[src/rtl/conv_dram_scheduler.sv]
// conv_dram_scheduler: sequences one conv+maxpool layer pass over the shared DRAM port.
// Pulses param_load, fetches ifmap rows against line-buffer credits, and packs pooled
// 8-bit pixels into 64-bit words for write-back. Writes take the port ahead of reads.
//
// Handshake: every strobe here is a plain valid with no back-pressure. A row_req pulse
// grants one row of line-buffer space. A pool_valid pulse hands over one pixel that must
// be taken that cycle. DRAMreadEn/DRAMwriteEn are fire-and-forget commands. Read data
// returns exactly one cycle after DRAMreadEn, and ifmap_valid/ifmap_word_idx mark it.
module conv_dram_scheduler #(
    parameter int ADDR_W     = 10,
    parameter int ROWS       = 28,
    parameter int ROW_WORDS  = 4,
    parameter int IFMAP_BASE = 0,
    parameter int OUT_BASE   = 0,
    parameter int NUM_POOL   = 196
) (
    input  logic              clk,
    input  logic              rst,
    input  logic              start,
    output logic              busy,
    output logic              done,
    output logic              param_load,
    input  logic              row_req,
    output logic              ifmap_valid,
    output logic [1:0]        ifmap_word_idx,
    input  logic              pool_valid,
    input  logic [7:0]        pool_data,
    output logic              DRAMreadEn,
    output logic [ADDR_W-1:0] DRAMreadAddr,
    output logic              DRAMwriteEn,
    output logic [ADDR_W-1:0] DRAMwriteAddr,
    output logic [63:0]       DRAMwriteData
);

    localparam int ROW_W  = (ROWS > 1) ? $clog2(ROWS) : 1;
    localparam int WORD_W = (ROW_WORDS > 1) ? $clog2(ROW_WORDS) : 1;
    localparam int PIX_W  = $clog2(NUM_POOL + 1);

    localparam logic [ROW_W-1:0]  LAST_ROW   = ROW_W'(ROWS - 1);
    localparam logic [WORD_W-1:0] LAST_WORD  = WORD_W'(ROW_WORDS - 1);
    localparam logic [PIX_W-1:0]  POOL_TOTAL = PIX_W'(NUM_POOL);
    localparam logic [PIX_W-1:0]  POOL_LAST  = PIX_W'(NUM_POOL - 1);
    localparam logic [ADDR_W-1:0] IF_BASE_A  = ADDR_W'(IFMAP_BASE);
    localparam logic [ADDR_W-1:0] OUT_BASE_A = ADDR_W'(OUT_BASE);
    localparam logic [ADDR_W-1:0] ROW_W_A    = ADDR_W'(ROW_WORDS);

    typedef enum logic [2:0] {
        S_IDLE, S_LOAD, S_WAIT_ROW, S_READ_ROW, S_DRAIN, S_DONE
    } state_t;

    state_t              state;
    logic [1:0]          credit;
    logic [ROW_W-1:0]    row;
    logic [WORD_W-1:0]   word;
    logic [2:0]          byte_cnt;
    logic [PIX_W-1:0]    pix_cnt;
    logic [ADDR_W-1:0]   wcnt;
    logic [63:0]         pack;
    logic [63:0]         pack_next;
    logic                pend_valid;
    logic [63:0]         pend_data;

    logic                start_ok;
    logic                rd_fire;
    logic                pix_ok;
    logic                word_full;
    logic                credit_inc;
    logic                credit_dec;
    logic [ADDR_W-1:0]   rd_addr;

    assign start_ok   = start && (state == S_IDLE);
    // A pending write owns the port this cycle; the read simply retries next cycle.
    assign rd_fire    = (state == S_READ_ROW) && !pend_valid;
    assign pix_ok     = pool_valid && (pix_cnt != POOL_TOTAL) &&
                        (state == S_WAIT_ROW || state == S_READ_ROW || state == S_DRAIN);
    assign word_full  = (byte_cnt == 3'd7) || (pix_cnt == POOL_LAST);
    assign credit_inc = row_req && (state != S_IDLE);
    assign credit_dec = (state == S_WAIT_ROW) && (credit != 2'd0);
    assign rd_addr    = IF_BASE_A + ADDR_W'(row) * ROW_W_A + ADDR_W'(word);

    assign DRAMreadEn    = rd_fire;
    assign DRAMreadAddr  = rd_fire ? rd_addr : '0;
    assign DRAMwriteEn   = pend_valid;
    assign DRAMwriteAddr = pend_valid ? (OUT_BASE_A + wcnt) : '0;
    assign DRAMwriteData = pend_valid ? pend_data : '0;

    // Drop the incoming pixel into its byte lane of the word being assembled.
    always_comb begin
        pack_next = pack;
        pack_next[{byte_cnt, 3'b000} +: 8] = pool_data;
    end

    // Pass sequencer: parameter load, row fetch walk, drain, done pulse.
    always_ff @(posedge clk or posedge rst) begin
        if (rst) begin
            state          <= S_IDLE;
            busy           <= 1'b0;
            done           <= 1'b0;
            param_load     <= 1'b0;
            ifmap_valid    <= 1'b0;
            ifmap_word_idx <= 2'd0;
            row            <= '0;
            word           <= '0;
        end else begin
            param_load     <= 1'b0;
            done           <= 1'b0;
            ifmap_valid    <= rd_fire;
            ifmap_word_idx <= rd_fire ? 2'(word) : 2'd0;
            case (state)
                S_IDLE: begin
                    if (start) begin
                        state      <= S_LOAD;
                        busy       <= 1'b1;
                        param_load <= 1'b1;
                        row        <= '0;
                        word       <= '0;
                    end
                end
                S_LOAD:     state <= S_WAIT_ROW;
                S_WAIT_ROW: if (credit != 2'd0) state <= S_READ_ROW;
                S_READ_ROW: begin
                    if (rd_fire) begin
                        if (word == LAST_WORD) begin
                            word <= '0;
                            if (row == LAST_ROW) begin
                                state <= S_DRAIN;
                            end else begin
                                row   <= row + ROW_W'(1);
                                state <= S_WAIT_ROW;
                            end
                        end else begin
                            word <= word + WORD_W'(1);
                        end
                    end
                end
                // With every pixel counted, the last word is either already written or
                // being written this very cycle, so done lands one cycle after it.
                S_DRAIN: begin
                    if (pix_cnt == POOL_TOTAL) begin
                        state <= S_DONE;
                        done  <= 1'b1;
                    end
                end
                S_DONE: begin
                    state <= S_IDLE;
                    busy  <= 1'b0;
                end
                default: state <= S_IDLE;
            endcase
        end
    end

    // Line-buffer credits: saturating at 3, grant and row start in one cycle cancel out.
    always_ff @(posedge clk or posedge rst) begin
        if (rst) begin
            credit <= 2'd0;
        end else if (start_ok) begin
            credit <= 2'd0;
        end else if (credit_inc && !credit_dec) begin
            if (credit != 2'd3) credit <= credit + 2'd1;
        end else if (credit_dec && !credit_inc) begin
            credit <= credit - 2'd1;
        end
    end

    // Pixel packer and single-entry write buffer, independent of the read walk.
    always_ff @(posedge clk or posedge rst) begin
        if (rst) begin
            byte_cnt   <= 3'd0;
            pix_cnt    <= '0;
            wcnt       <= '0;
            pack       <= '0;
            pend_valid <= 1'b0;
            pend_data  <= '0;
        end else if (start_ok) begin
            byte_cnt   <= 3'd0;
            pix_cnt    <= '0;
            wcnt       <= '0;
            pack       <= '0;
            pend_valid <= 1'b0;
            pend_data  <= '0;
        end else begin
            if (pend_valid) begin
                wcnt       <= wcnt + ADDR_W'(1);
                pend_valid <= 1'b0;
            end
            if (pix_ok) begin
                pix_cnt <= pix_cnt + PIX_W'(1);
                if (word_full) begin
                    pend_data  <= pack_next;
                    pend_valid <= 1'b1;
                    pack       <= '0;
                    byte_cnt   <= 3'd0;
                end else begin
                    pack     <= pack_next;
                    byte_cnt <= byte_cnt + 3'd1;
                end
            end
        end
    end

endmodule

[config.mk]
export PLATFORM = asap7
export DESIGN_NAME = conv_dram_scheduler
export DESIGN_NICKNAME = d
export VERILOG_FILES = /design/src/rtl/conv_dram_scheduler.sv
export SDC_FILE = /design/constraint.sdc
export NUM_CORES = 1
export LEC_CHECK = 0
export ABC_AREA = 1
export ABC_CLOCK_PERIOD_IN_PS = 1020
export CAP_MARGIN = 5
export CELL_PAD_IN_SITES_DETAIL_PLACEMENT = 1
export CELL_PAD_IN_SITES_GLOBAL_PLACEMENT = 1
export CORE_UTILIZATION = 35
export CORNER = WC
export DETAILED_ROUTE_END_ITERATION = 8
export DONT_BUFFER_PORTS = 1
export PLACE_DENSITY_LB_ADDON = 0.2
export SYNTH_ARGS = -nofsm -noshare
export SYNTH_HDL_FRONTEND = slang
export SYNTH_SLANG_ARGS = --single-unit
[constraint.sdc]
# times in ps, capacitances in fF
create_clock -name clk -period 1020 [get_ports clk]
set_clock_uncertainty 10 [all_clocks]
set_input_delay 51 -clock clk [delete_from_list [all_inputs] [get_ports clk]]
set_output_delay 51 -clock clk [all_outputs]
set_load 2 [all_outputs]
# ---- Word level (Yosys, flattened, before mapping)
# Cells that the tools add are included.
dict set report totals {
  latch_bits 0
  mem_bits_ro 0
  memories 0
  inputBits 13
  regBits 168
  out_inout_bits 92
  word_cells 121
  mem_bits_rw 0
}
dict set report classes {
  multipliers 0
  div_mod_pow 0
  muxes 47
  shifts 2
  n_eq_ne 19
  order_cmp 0
  add_sub_neg 9
  n_bitwise 0
  n_reduce_logical 29
}
# operator n
set op_table {}
lappend op_table {{64-bit 2-to-1 mux} 7}
lappend op_table {{64-bit bitwise mux} 1}
lappend op_table {{8-bit by 8-bit variable shift with 64-bit output (first input constant)} 1}
lappend op_table {{8-bit by 8-bit variable part select with 64-bit output} 1}
lappend op_table {{10-bit 2-to-1 mux} 3}
lappend op_table {{3-bit 2-to-1 mux} 9}
lappend op_table {{8-bit 2-to-1 mux} 3}
lappend op_table {{5-bit 2-to-1 mux} 4}
lappend op_table {{8-bit equality test (second input constant)} 2}
lappend op_table {{2-bit 2-to-1 mux} 8}
lappend op_table {{3-bit case mux with 5 select lines} 1}
lappend op_table {{2-bit nonzero test} 6}
lappend op_table {{10-bit by 1-bit adder with 10-bit output (second input constant)} 1}
lappend op_table {{5-bit case mux with 2 select lines} 1}
lappend op_table {{5-bit AND reduction} 2}
lappend op_table {{3-bit equality test (second input constant)} 3}
lappend op_table {{7-bit by 2-bit adder with 8-bit output} 1}
lappend op_table {{8-bit by 1-bit adder with 8-bit output (second input constant)} 1}
lappend op_table {{1-bit logical AND} 8}
lappend op_table {{1-bit 2-to-1 mux} 8}
lappend op_table {{2-bit != test (second input constant)} 4}
lappend op_table {{8-bit != test (second input constant)} 1}
lappend op_table {{6-bit negation with 8-bit output} 1}
lappend op_table {{3-bit by 2-bit equality test with 1-bit output (second input constant)} 2}
lappend op_table {{17 further kinds} 27}

# ---- Longest topological paths before layout
# Gate-level depths: netlist (run 1).
dict set report depth {
  ltp_word 7
  depth_mapped 9
  mapped_depth_nobuf 8
}

# ---- Worst setup path before layout (run 1)
# No wires, ideal clock.
dict set report synth_path {
  path_kind {flip-flop to flip-flop}
  from {register state[1]}
  to {register pend_data[0]}
  setup_time_ps 36.4
  path_stages_with_launch 9
  required_time_ps 973.6
  period_less_slack_ps 447.2
  path_buffers 1
  slack_ps 572.8
  arrival_time_ps 400.8
  path_cell_list {DFFASRHQNx1 > NAND2x2 > NOR2x2 > NOR2x1 > NOR2x1 > AND2x2 > BUFx3 > NAND2x1 > NAND2x1}
}
dict set report synth_between {
  elab_chain_len 6
  word_cells_on_any_way 12
  classes_between {3 x eq/ne; 1 x mux; 8 x reduce/logical}
}
# element line
set synth_rtl {}
lappend synth_rtl {{from (decl)} 51} ;# state_t state;
lappend synth_rtl {{from (signal assigned)} 96} ;# state <= S_IDLE;
lappend synth_rtl {{from (signal assigned)} 112} ;# state <= S_LOAD;
lappend synth_rtl {{from (signal assigned)} 119} ;# S_LOAD: state <= S_WAIT_ROW;
lappend synth_rtl {{3-bit by 2-bit equality test with 1-bit output} 75} ;# (state == S_WAIT_ROW || state == S_READ_ROW || state == S_DRAIN);
lappend synth_rtl {{1-bit logical OR (2 in series)} 75}
lappend synth_rtl {{1-bit logical AND} 74} ;# assign pix_ok = pool_valid && (pix_cnt != POOL_TOTAL) &&
lappend synth_rtl {{2-bit nonzero test (no line)} --}
lappend synth_rtl {{2-bit AND reduction (no line)} --}
lappend synth_rtl {{to (signal assigned)} 190} ;# pend_data <= pack_next;
lappend synth_rtl {{to (decl)} 61} ;# logic [63:0] pend_data;
# Parallel ways exist; a longest one is shown, timed or not.
# A chain may end at the register's enable or synchronous reset.

# ---- Worst setup path after layout (run 1)
dict set report layout_path {
  from {register byte_cnt[0]}
  to {register pack[16]}
}
dict set report layout_between {
  elab_chain_len 6
  word_cells_on_any_way 9
  classes_between {1 x add/sub; 1 x eq/ne; 2 x shift; 4 x mux; 1 x reduce/logical}
}
# element line
set layout_rtl {}
lappend layout_rtl {{from (decl)} 55} ;# logic [2:0] byte_cnt;
lappend layout_rtl {{from (signal assigned)} 196} ;# byte_cnt <= byte_cnt + 3'd1;
lappend layout_rtl {{6-bit negation with 8-bit output} 90} ;# pack_next[{byte_cnt, 3'b000} +: 8] = pool_data;
lappend layout_rtl {{8-bit by 8-bit variable part select with 64-bit output / 8-bit by 8-bit variable shift with 64-bit output (equally long branches)} 90}
lappend layout_rtl {{64-bit bitwise mux} 90}
lappend layout_rtl {{64-bit 2-to-1 mux *} 189} ;# if (word_full) begin
lappend layout_rtl {{64-bit 2-to-1 mux *} 187} ;# if (pix_ok) begin
lappend layout_rtl {{64-bit 2-to-1 mux *} 175} ;# end else if (start_ok) begin
lappend layout_rtl {{to (signal assigned)} 195} ;# pack <= pack_next;
lappend layout_rtl {{to (decl)} 58} ;# logic [63:0] pack;
# Mark *: on every way between the ends. The rest lies on a longest branch, timed or not. The select of a mux whose other input is x is not followed.

==> results of run 1 <==
[final timing paths]
path	from	to	slack, ps	cells past startpoint
setup / recovery	byte_cnt[0]	pack[16]	324	6
hold / removal	pool_data[0]	pack[56]	12	5
setup reg to reg	byte_cnt[0]	pack[16]	324	6
hold reg to reg	word[1]	word[1]	84	1
max in group asynchronous	rst	pend_data[46]	855	6
min in group asynchronous	rst	pend_data[3]	35	6
[layout make-up]
| cell class | instances | area [µm²] |
|---|---|---|
| Clock inverter | 6 | 0.4811 |
| Clock buffer | 24 | 4.418 |
| Tie cell | 171 | 7.480 |
| Timing Repair Buffer | 40 | 3.383 |
| Fill cell | 2778 | 274.3 |
| Multi-Input combinational cell | 833 | 80.28 |
| Inverter | 135 | 6.109 |
| Tap cell | 156 | 4.549 |
| Sequential cell | 168 | 63.69 |
[cell usage in the layout (no fill, tap or decap), types with 5 or more instances in the layout]
master / count
NAND3x1: 8
BUFx3: 5
OR2x2: 10
OA21x2: 12
OR3x1: 10
AO21x1: 103
BUFx5: 5
BUFx2: 30
XOR2x2: 6
BUFx10: 17
DFFASRHQNx1: 168
TIEHIx1: 168
AOI211x1: 11
NAND2x1: 227
AND2x2: 59
INVx1: 128
AOI21x1: 63
OAI21x1: 106
BUFx8: 5
AND3x1: 20
NOR2x1: 191
[metal layers]
| metal | global-route usage (%) | part of all wire [%] | vias to the layer above |
|---|---|---|---|
| M7 | 0 | 0 | - |
| M6 | 0 | 0 | 0 |
| M5 | 2.168 | 2.4 | 0 |
| M4 | 2.639 | 5.9 | 90 |
| M3 | 16.70 | 50 | 346 |
| M2 | 18.99 | 42 | 6017 |
| M1 | - | - | 3922 |
[kinds of logic (layout without fill, tap and decap cells)]
group / Yosys count / count (layout)
DFF: 168 / 168
AOI/OAI and AO/OA: 297 / 297
buffers and inverters: 226 / 205
other: 2 / 171
and+or+nand+nor: 530 / 530
xor gates and xnor gates: 6 / 6
[registers in the layout, indices dropped and copies added, names as in the netlist]
signal	count
credit	2
state	3
DRAMwriteEn	1
busy	1
pix_cnt	8
byte_cnt	3
ifmap_valid	1
pack	64
row	5
done	1
pend_data	64
word	2
wcnt	10
ifmap_word_idx	2
param_load	1
[critical path, stage by stage, from the launching register on]
cell and delay, ps:
DFFASRHQNx1 132, OR3x1 136, OAI21x1 78, INVx3 127
BUFx2 103, AND2x2 43, AO21x1 27
[power by group]
part	internal, mW	switching, mW
Sequential	0.208	0.0446
Clock	0.0714	0.0586
Combinational	0.146	0.230
[stage by stage]
| step | util [%] | hold WS (ps) |
|---|---|---|
| 2_1_floorplan | - | 79.48 |
| 3_3_place_gp | 36.78 | 67.80 |
| 4_1_cts | 38.24 | 0.6097 |
| 6_report | 38.32 | 11.50 |
| 5_1_grt | 38.32 | 0.1448 |
| 3_5_place_dp | 36.78 | 66.03 |
==> metrics, run 1 <==
sequential area share after synthesis=approximately two fifths; Final Hold Viols=0; Initial Util=35.34%; Synth Flop Type=DFFASRHQNx1; Power per Cell Area=~4500 nW/µm²; Root Driver=BUFx4; largest family of logic cells by synthesized area=simple AND/OR/NAND/NOR gates; Avg WL per Cell=roughly 2.3 µm; largest net degree at the start of global routing=76; Routed WL=~3500 µm; HP Class=in -> reg; outcome=finished, final reports clean; vias per cell=6.768; setup ws final=approximately 320 ps; vias in the first global route=9929; Worst slew margin=21.27%; Placed Cells incl. Taps=1478; synthesized-area fraction occupied by adder cells=0%; H-tree Lvls=4; antenna viol nets, final=0; CTS Sinks=168; Pwr Total=759.5 µW; Std-Cell Rows=78; CTS buffer count=17; fin. max-slew vios=0; compound-cell area share of the yosys netlist=20.43%; hpwl dp=between 2000 and 2500 µm; post-synthesis register bit count=168; Setup crit start kind=flop; min Tclk post-route=696.2 ps; CP max FO=48; Worst-Skew Late Latency=between 100 and 150 ps; max_cap viols=0; first-pass GRT wire length=5487 µm; Setup Buffers After CTS=0; max frequency=1436 MHz; Cell Area, Synth=157.2 µm²; leakage power=1589 nW; CTS tree=done; M3 wire length=roughly 1800 µm; Commonest cells post-synth=NAND2x1, NOR2x1, DFFASRHQNx1; Yosys top cell by area=DFFASRHQNx1; NumNets Final=1379; Required @ worst endpoint=~1100 ps; most frequent cell after synthesis=NAND2x1; measured slew at the worst slew-check pin=251.9 ps; fin crit share=68.25%; GR Util All Layers=8.284%; Setup CP Type=reg -> reg; Core Area=around 440 µm²; port bufs=0; cells after synthesis=1229; DR DRC count=0; final setup vio count=0; gp weighted congestion=0.5310; post-synthesis xor/xnor area fraction=0.6123%; Hold-fix buffers, CTS=20; Synth area leaders=DFFASRHQNx1, NAND2x1, NOR2x1, OAI21x1, AO21x1; Netlist cell types=26; Post-Syn Area per Cell=0.1279 µm²; # diodes=0; Post-Layout Inst Area=approximately 170 µm²; DR WL M4=roughly 210 µm; post-synthesis simple-gate area fraction=between 30% and 40%; Die ar.=537.8 µm²; Longest Clk Path Bufs=2; Place WS=319.4 ps; Area Growth Syn to Fin=8.414%; Clock Pin Slew Worst Setup and Hold Paths=25 ps; DR pass1 iterations=3; GRT Residual Overflow=0; Die H=~23 µm; starting DRC count in detailed routing=approximately 190; Vias=approximately 10000; share of layout cells above drive strength 1=around 12%; unrepaired setup endpoints after global routing=no; M2 wire length=1474 µm; non-filler instance count after layout=1533; Post-synth ARST share=100.0%; Placed Area=163.6 µm²; worst vdd ir=0.001281 V; synth warn=1; Ports=105; setup tns final=0 ps; critical path arrival=788 ps; Worst Setup End Kind=flop; post-synth top area share=40.52%; width of the die=~23 µm
Note: power is estimated with default switching activity, not from simulation.
==> run 2: changes to the inputs <==
--- a/config.mk
+++ b/config.mk
@@ -6,7 +6,7 @@
 export NUM_CORES = 1
 export LEC_CHECK = 0
 export ABC_AREA = 1
-export ABC_CLOCK_PERIOD_IN_PS = 1020
+export ABC_CLOCK_PERIOD_IN_PS = 640
 export CAP_MARGIN = 5
 export CELL_PAD_IN_SITES_DETAIL_PLACEMENT = 1
 export CELL_PAD_IN_SITES_GLOBAL_PLACEMENT = 1
==> constraint.sdc (replaced) <==
# times in ps, capacitances in fF
create_clock -name clk -period 640 [get_ports clk]
set_clock_uncertainty 10 [all_clocks]
set_input_delay 32 -clock clk [delete_from_list [all_inputs] [get_ports clk]]
set_output_delay 32 -clock clk [all_outputs]
set_load 2 [all_outputs]
==> metrics, run 2 (synthesis results as in run 1) <==
Flop pwr share=32.6%; Clock Pin Slew Worst Setup and Hold Paths=25 ps; critical path arrival=553 ps; DR DRC count=0; vias per cell=6.745; Final Hold Viols=0; fin. max-slew vios=0; Avg WL per Cell=between 2 and 2.5 µm; setup tns final=0 ps; clock power share=17.5%; Setup CP Type=reg -> out; Die ar.=roughly 540 µm²; Top Registers=pack: 64 flops, pend_data: 64 flops, wcnt: 10 flops; Core Area=444.7 µm²; HP Class=in -> reg; first-pass GRT wire length=approximately 5600 µm; CP max FO=9; Worst-Skew Late Latency=about 130 ps; Pwr Total=~1.2 mW; M2 wire length=1511 µm; vias in the first global route=between 10000 and 15000; Ports=~110; CTS tree=done; measured slew at the worst slew-check pin=221.1 ps; Longest Clk Path Bufs=2; Worst Setup End Kind=primary output; # diodes=0; Min Hold Slack=between 4 and 5 ps; leakage power=1654 nW; final setup vio count=0; commonest cells after routing, fill and taps aside=NAND2x1, NOR2x1, DFFASRHQNx1, TIEHIx1, INVx1; Int Pwr=around 700 µW; Root Driver=BUFx4; antenna viol nets, final=0; min Tclk post-route=between 500 and 600 ps; starting DRC count in detailed routing=191; DR WL M4=about 180 µm; DR pass1 iterations=3; NumNets Final=1409; r2r setup slk=69 ps; Std-Cell Rows=78; share of layout cells above drive strength 1=14.20%; H-tree Lvls=4; gp weighted congestion=0.5430; most common cell after layout, fill and taps aside=NAND2x1; Die H=23.19 µm; port bufs=0; width of the die=23.19 µm; uppermost layer routed=M5; GRT Residual Overflow=0; fin crit share=between 90% and 100%; Power per Cell Area=7151 nW/µm²; max frequency=1680 MHz; worst vdd ir=between 0.0015 and 0.002 V; GR Util All Layers=8.316%; hpwl dp=2411 µm; unrepaired setup endpoints after global routing=no; Setup crit start kind=flop; CTS buffer count=17; Worst slew margin=30.91%; M3 wire length=about 1800 µm; Routed WL=3598 µm; fill count=2795; sw frac=43.44%; outcome=finished, final reports clean; Setup Buffers After CTS=0; combinational power share=about 50%; max_cap viols=0; Required @ worst endpoint=about 600 ps; Initial Util=around 35%; Vias=~11000; largest net degree at the start of global routing=between 60 and 70; net switching power=538.7 µW; Area Growth Syn to Fin=10.33%; CTS Sinks=around 170
[run 2: cell count changes in the layout (fill, tap and decap cells not counted)]
cell / change
BUFx3: +1
BUFx10: +3
INVx5: +1
BUFx5: +3
INVx6: +1
INVx3: -1
BUFx2: +23
INVx4: -3
BUFx8: -1
BUFx6f: +4
[run 2: final timing paths]
path / end / cells after the start / from
min: pend_data[3] / 5 / pool_data[3]
min in group asynchronous: pend_data[2] / 5 / rst
min reg2reg: word[1] / 1 / word[1]
max in group asynchronous: pack[45] / 5 / rst
max: DRAMreadEn / 6 / state[2]
max reg2reg: pend_data[5] / 11 / pix_cnt[3]
[run 2: cell type report]
class                      count  area [µm²]  area share, %
sequential                   168       63.69          36.73
clock inverter                 4      0.3353         0.1934
tap                          156       4.549          2.623
tie                          171       7.480          4.313
clock buffer                  27       4.928          2.842
timing repair buffer          70       6.007          3.464
multi-input combinational    833       80.28          46.30
inverter                     135       6.138          3.540
[run 2: what timing repair did]
item                                   in CTS  in global routing
hold buffers                               40                  0
endpoints found under the hold margin     209                  0
setup endpoints to repair                   0                  0
[run 2: through the flow]
| stage | util [%] | cells | area, µm² | worst slack [ps] |
|---|---|---|---|---|
| 6_report | 39.00 | 1564 | 173.4 | 44.71 |
| 5_1_grt | 39.00 | 1564 | 173.4 | 10.16 |
| 2_1_floorplan | - | 1398 | 164.6 | 192.8 |
| 3_3_place_gp | 37.13 | 1493 | 165.1 | 86.48 |
| 3_5_place_dp | 37.13 | 1493 | 165.1 | 79.37 |
| 4_1_cts | 39.00 | 1564 | 173.4 | 34.29 |
[run 2: power groups by stage]
| stage | combinational [mW] | sequential [mW] | clock [mW] |
|---|---|---|---|
| after floorplan | 0.564 | 0.393 | 0 |
| after global placement | 0.603 | 0.409 | 0 |
| after detailed placement | 0.609 | 0.409 | 0 |
| after CTS | 0.624 | 0.406 | 0.222 |
| after global routing | 0.658 | 0.412 | 0.231 |
| final | 0.619 | 0.404 | 0.217 |
[run 2: worst max-delay path: stages (launching register included)]
cell and delay (ps):
DFFASRHQNx1 138, INVx2 41, NOR2x1 32, NAND2x1 56, INVx2 48, NAND2x2 54
INVx1 52
[run 2: per-layer routing]
| layer | global-route usage (%) | up-vias |
|---|---|---|
| M6 | 0 | 0 |
| M1 | - | 3983 |
| M3 | 17.24 | 297 |
| M2 | 19.29 | 6187 |
| M5 | 2.153 | 0 |
| M4 | 1.837 | 82 |
| M7 | 0 | - |
==> run 3: changes to the inputs <==
--- a/config.mk
+++ b/config.mk
@@ -10,7 +10,7 @@
 export CAP_MARGIN = 5
 export CELL_PAD_IN_SITES_DETAIL_PLACEMENT = 1
 export CELL_PAD_IN_SITES_GLOBAL_PLACEMENT = 1
-export CORE_UTILIZATION = 35
+export CORE_UTILIZATION = 46
 export CORNER = WC
 export DETAILED_ROUTE_END_ITERATION = 8
 export DONT_BUFFER_PORTS = 1
==> metrics, run 3 (synthesis results as in run 1) <==
vias per cell=6.932; largest net degree at the start of global routing=90; clock power share=17.0%; Power per Cell Area=7133 nW/µm²; HP Class=in -> reg; Clock Pin Slew Worst Setup and Hold Paths=around 25 ps; vias in the first global route=10030; Routed WL=between 3000 and 4000 µm; Flop pwr share=33.2%; max frequency=1679 MHz; outcome=finished, final reports clean; Longest Clk Path Bufs=2; WHS Endpoint=pend_data[59]; Place WS=86.23 ps; buffer and inverter count on the worst path=3; Std-Cell Rows=68; Core Area=338.1 µm²; port bufs=0; Area Growth Syn to Fin=8.925%; min Tclk post-route=about 600 ps; Root Driver=BUFx4; CP peak stage delay=139 ps; Worst slew margin=13.66%; CTS buffer count=17; share of layout cells above drive strength 1=a little over an eighth; worst hold start=pool_data[3]; setup tns final=0 ps; origin of the critical flop-to-flop path=state[0]; NumNets Final=1391; GR Util All Layers=9.824%; Die ar.=about 420 µm²; Initial Util=46.49%; net switching power=540.2 µW; Worst Setup End Kind=primary output; most used cell along the critical path=INVx2; CTS tree=done; fin. max-slew vios=0; Setup crit start kind=flop; Ports=105; Slowest-stage cell, CP=DFFASRHQNx1; worst vdd ir=0.003174 V; Setup CP Type=reg -> out; Setup Buffers After CTS=0; Pwr Total=1.221 mW; fin crit share=93.04%; H-tree Lvls=4; Worst-Skew Late Latency=approximately 130 ps; CTS Sinks=168; Avg WL per Cell=2.184 µm; CP max FO=9; hpwl dp=2218 µm; # diodes=0; setup ws final=44.56 ps; most common cell after layout, fill and taps aside=NAND2x1; leakage power=approximately 1600 nW; measured slew at the worst slew-check pin=276.3 ps; max_cap viols=0; Required @ worst endpoint=between 500 and 600 ps; Vias=10580; DR pass1 iterations=3; unrepaired setup endpoints after global routing=no; starting DRC count in detailed routing=224; reg2reg path depth=9; fin util=50.63%; antenna viol nets, final=0; Int Pwr=679.3 µW; Hold Path Depth=5; Final Hold Viols=0; final setup vio count=0; FF-to-FF End=pend_data[9]; combinational power share=49.8%; CP delay by family, top=simple AND/OR/NAND/NOR gates; critical path arrival=approximately 550 ps; DR DRC count=0; first-pass GRT wire length=approximately 5200 µm; Top Registers=pack: 64 flops, pend_data: 64 flops, wcnt: 10 flops; commonest cells after routing, fill and taps aside=NAND2x1, NOR2x1, DFFASRHQNx1, TIEHIx1, INVx1; width of the die=20.48 µm; GRT Residual Overflow=0; gp weighted congestion=0.5604; crit path cell chain=INVx2 > NOR2x1 > NAND2x1 > INVx2 > NAND2x2 > INVx1; sw frac=~44%; Die H=around 20 µm; r2r setup slk=71 ps
-- run 3: changes by cell type in the layout (fill, tap and decap cells not counted), moves of 2 or more --
cell	previous run	this run
BUFx6f	5	7
INVx5	1	3
BUFx10	20	18
BUFx5	8	4
INVx4	1	3
BUFx2	53	36
-- run 3: power groups by stage --
| stage | Sequential [mW] | Clock [mW] | Combinational (mW) |
|---|---|---|---|
| 6_report | 0.405 | 0.207 | 0.609 |
| 5_1_grt | 0.412 | 0.217 | 0.643 |
| 4_1_cts | 0.406 | 0.210 | 0.610 |
| 3_5_place_dp | 0.409 | 0 | 0.601 |
| 3_3_place_gp | 0.408 | 0 | 0.593 |
| 2_1_floorplan | 0.393 | 0 | 0.564 |
-- run 3: worst max-delay path by stage --
stage,from,endpoint,slack (ps),cells past startpoint
5_1_grt,state[2],DRAMreadEn,15,6
2_1_floorplan,state[1],pend_data[0],193,8
3_5_place_dp,state[2],pack[50],86,7
6_report,state[2],DRAMreadEn,45,6
3_3_place_gp,state[2],pack[50],92,7
4_1_cts,state[2],DRAMreadEn,39,6
-- run 3: timing repair --
item                                   in CTS  in global routing
setup endpoints to repair                   0                  0
endpoints found under the hold margin     208                  3
hold buffers                               27                  2
-- run 3: worst min-delay path: stages --
cell	delay, ps
BUFx2	47
NOR2x1	25
AOI211x1	23
NAND2x1	22
NAND2x1	14
-- run 3: routing by layer --
layer | global-route usage, % | wire (µm) | up-vias
M1 | - | - | 3947
M2 | 22.88 | 1307 | 6136
M3 | 20.86 | 1723 | 422
M4 | 2.108 | 232 | 69
M5 | 1.883 | 66 | 2
M6 | 0 | 0 | 2
M7 | 0 | 2 | -
-- run 3: final cells by class --
class | instances | area [µm²]
fillers | 2420 | 166.9
multi-input cells | 833 | 80.28
flip-flops and latches | 168 | 63.69
tie cells | 171 | 7.480
inverters | 135 | 6.138
repair buffers | 52 | 4.651
clock buffers | 22 | 4.199
well taps | 136 | 3.966
clock inverters | 9 | 0.7873
-- run 3: metrics by stage --
stage | instances | hold WS [ps] | area (µm²)
2_1_floorplan | 1398 | 74.03 | 164.6
3_3_place_gp | 1466 | 40.48 | 164.0
3_5_place_dp | 1466 | 42.32 | 164.0
4_1_cts | 1524 | 0.6928 | 171.0
5_1_grt | 1526 | 1.544 | 171.2
6_report | 1526 | 4.094 | 171.2
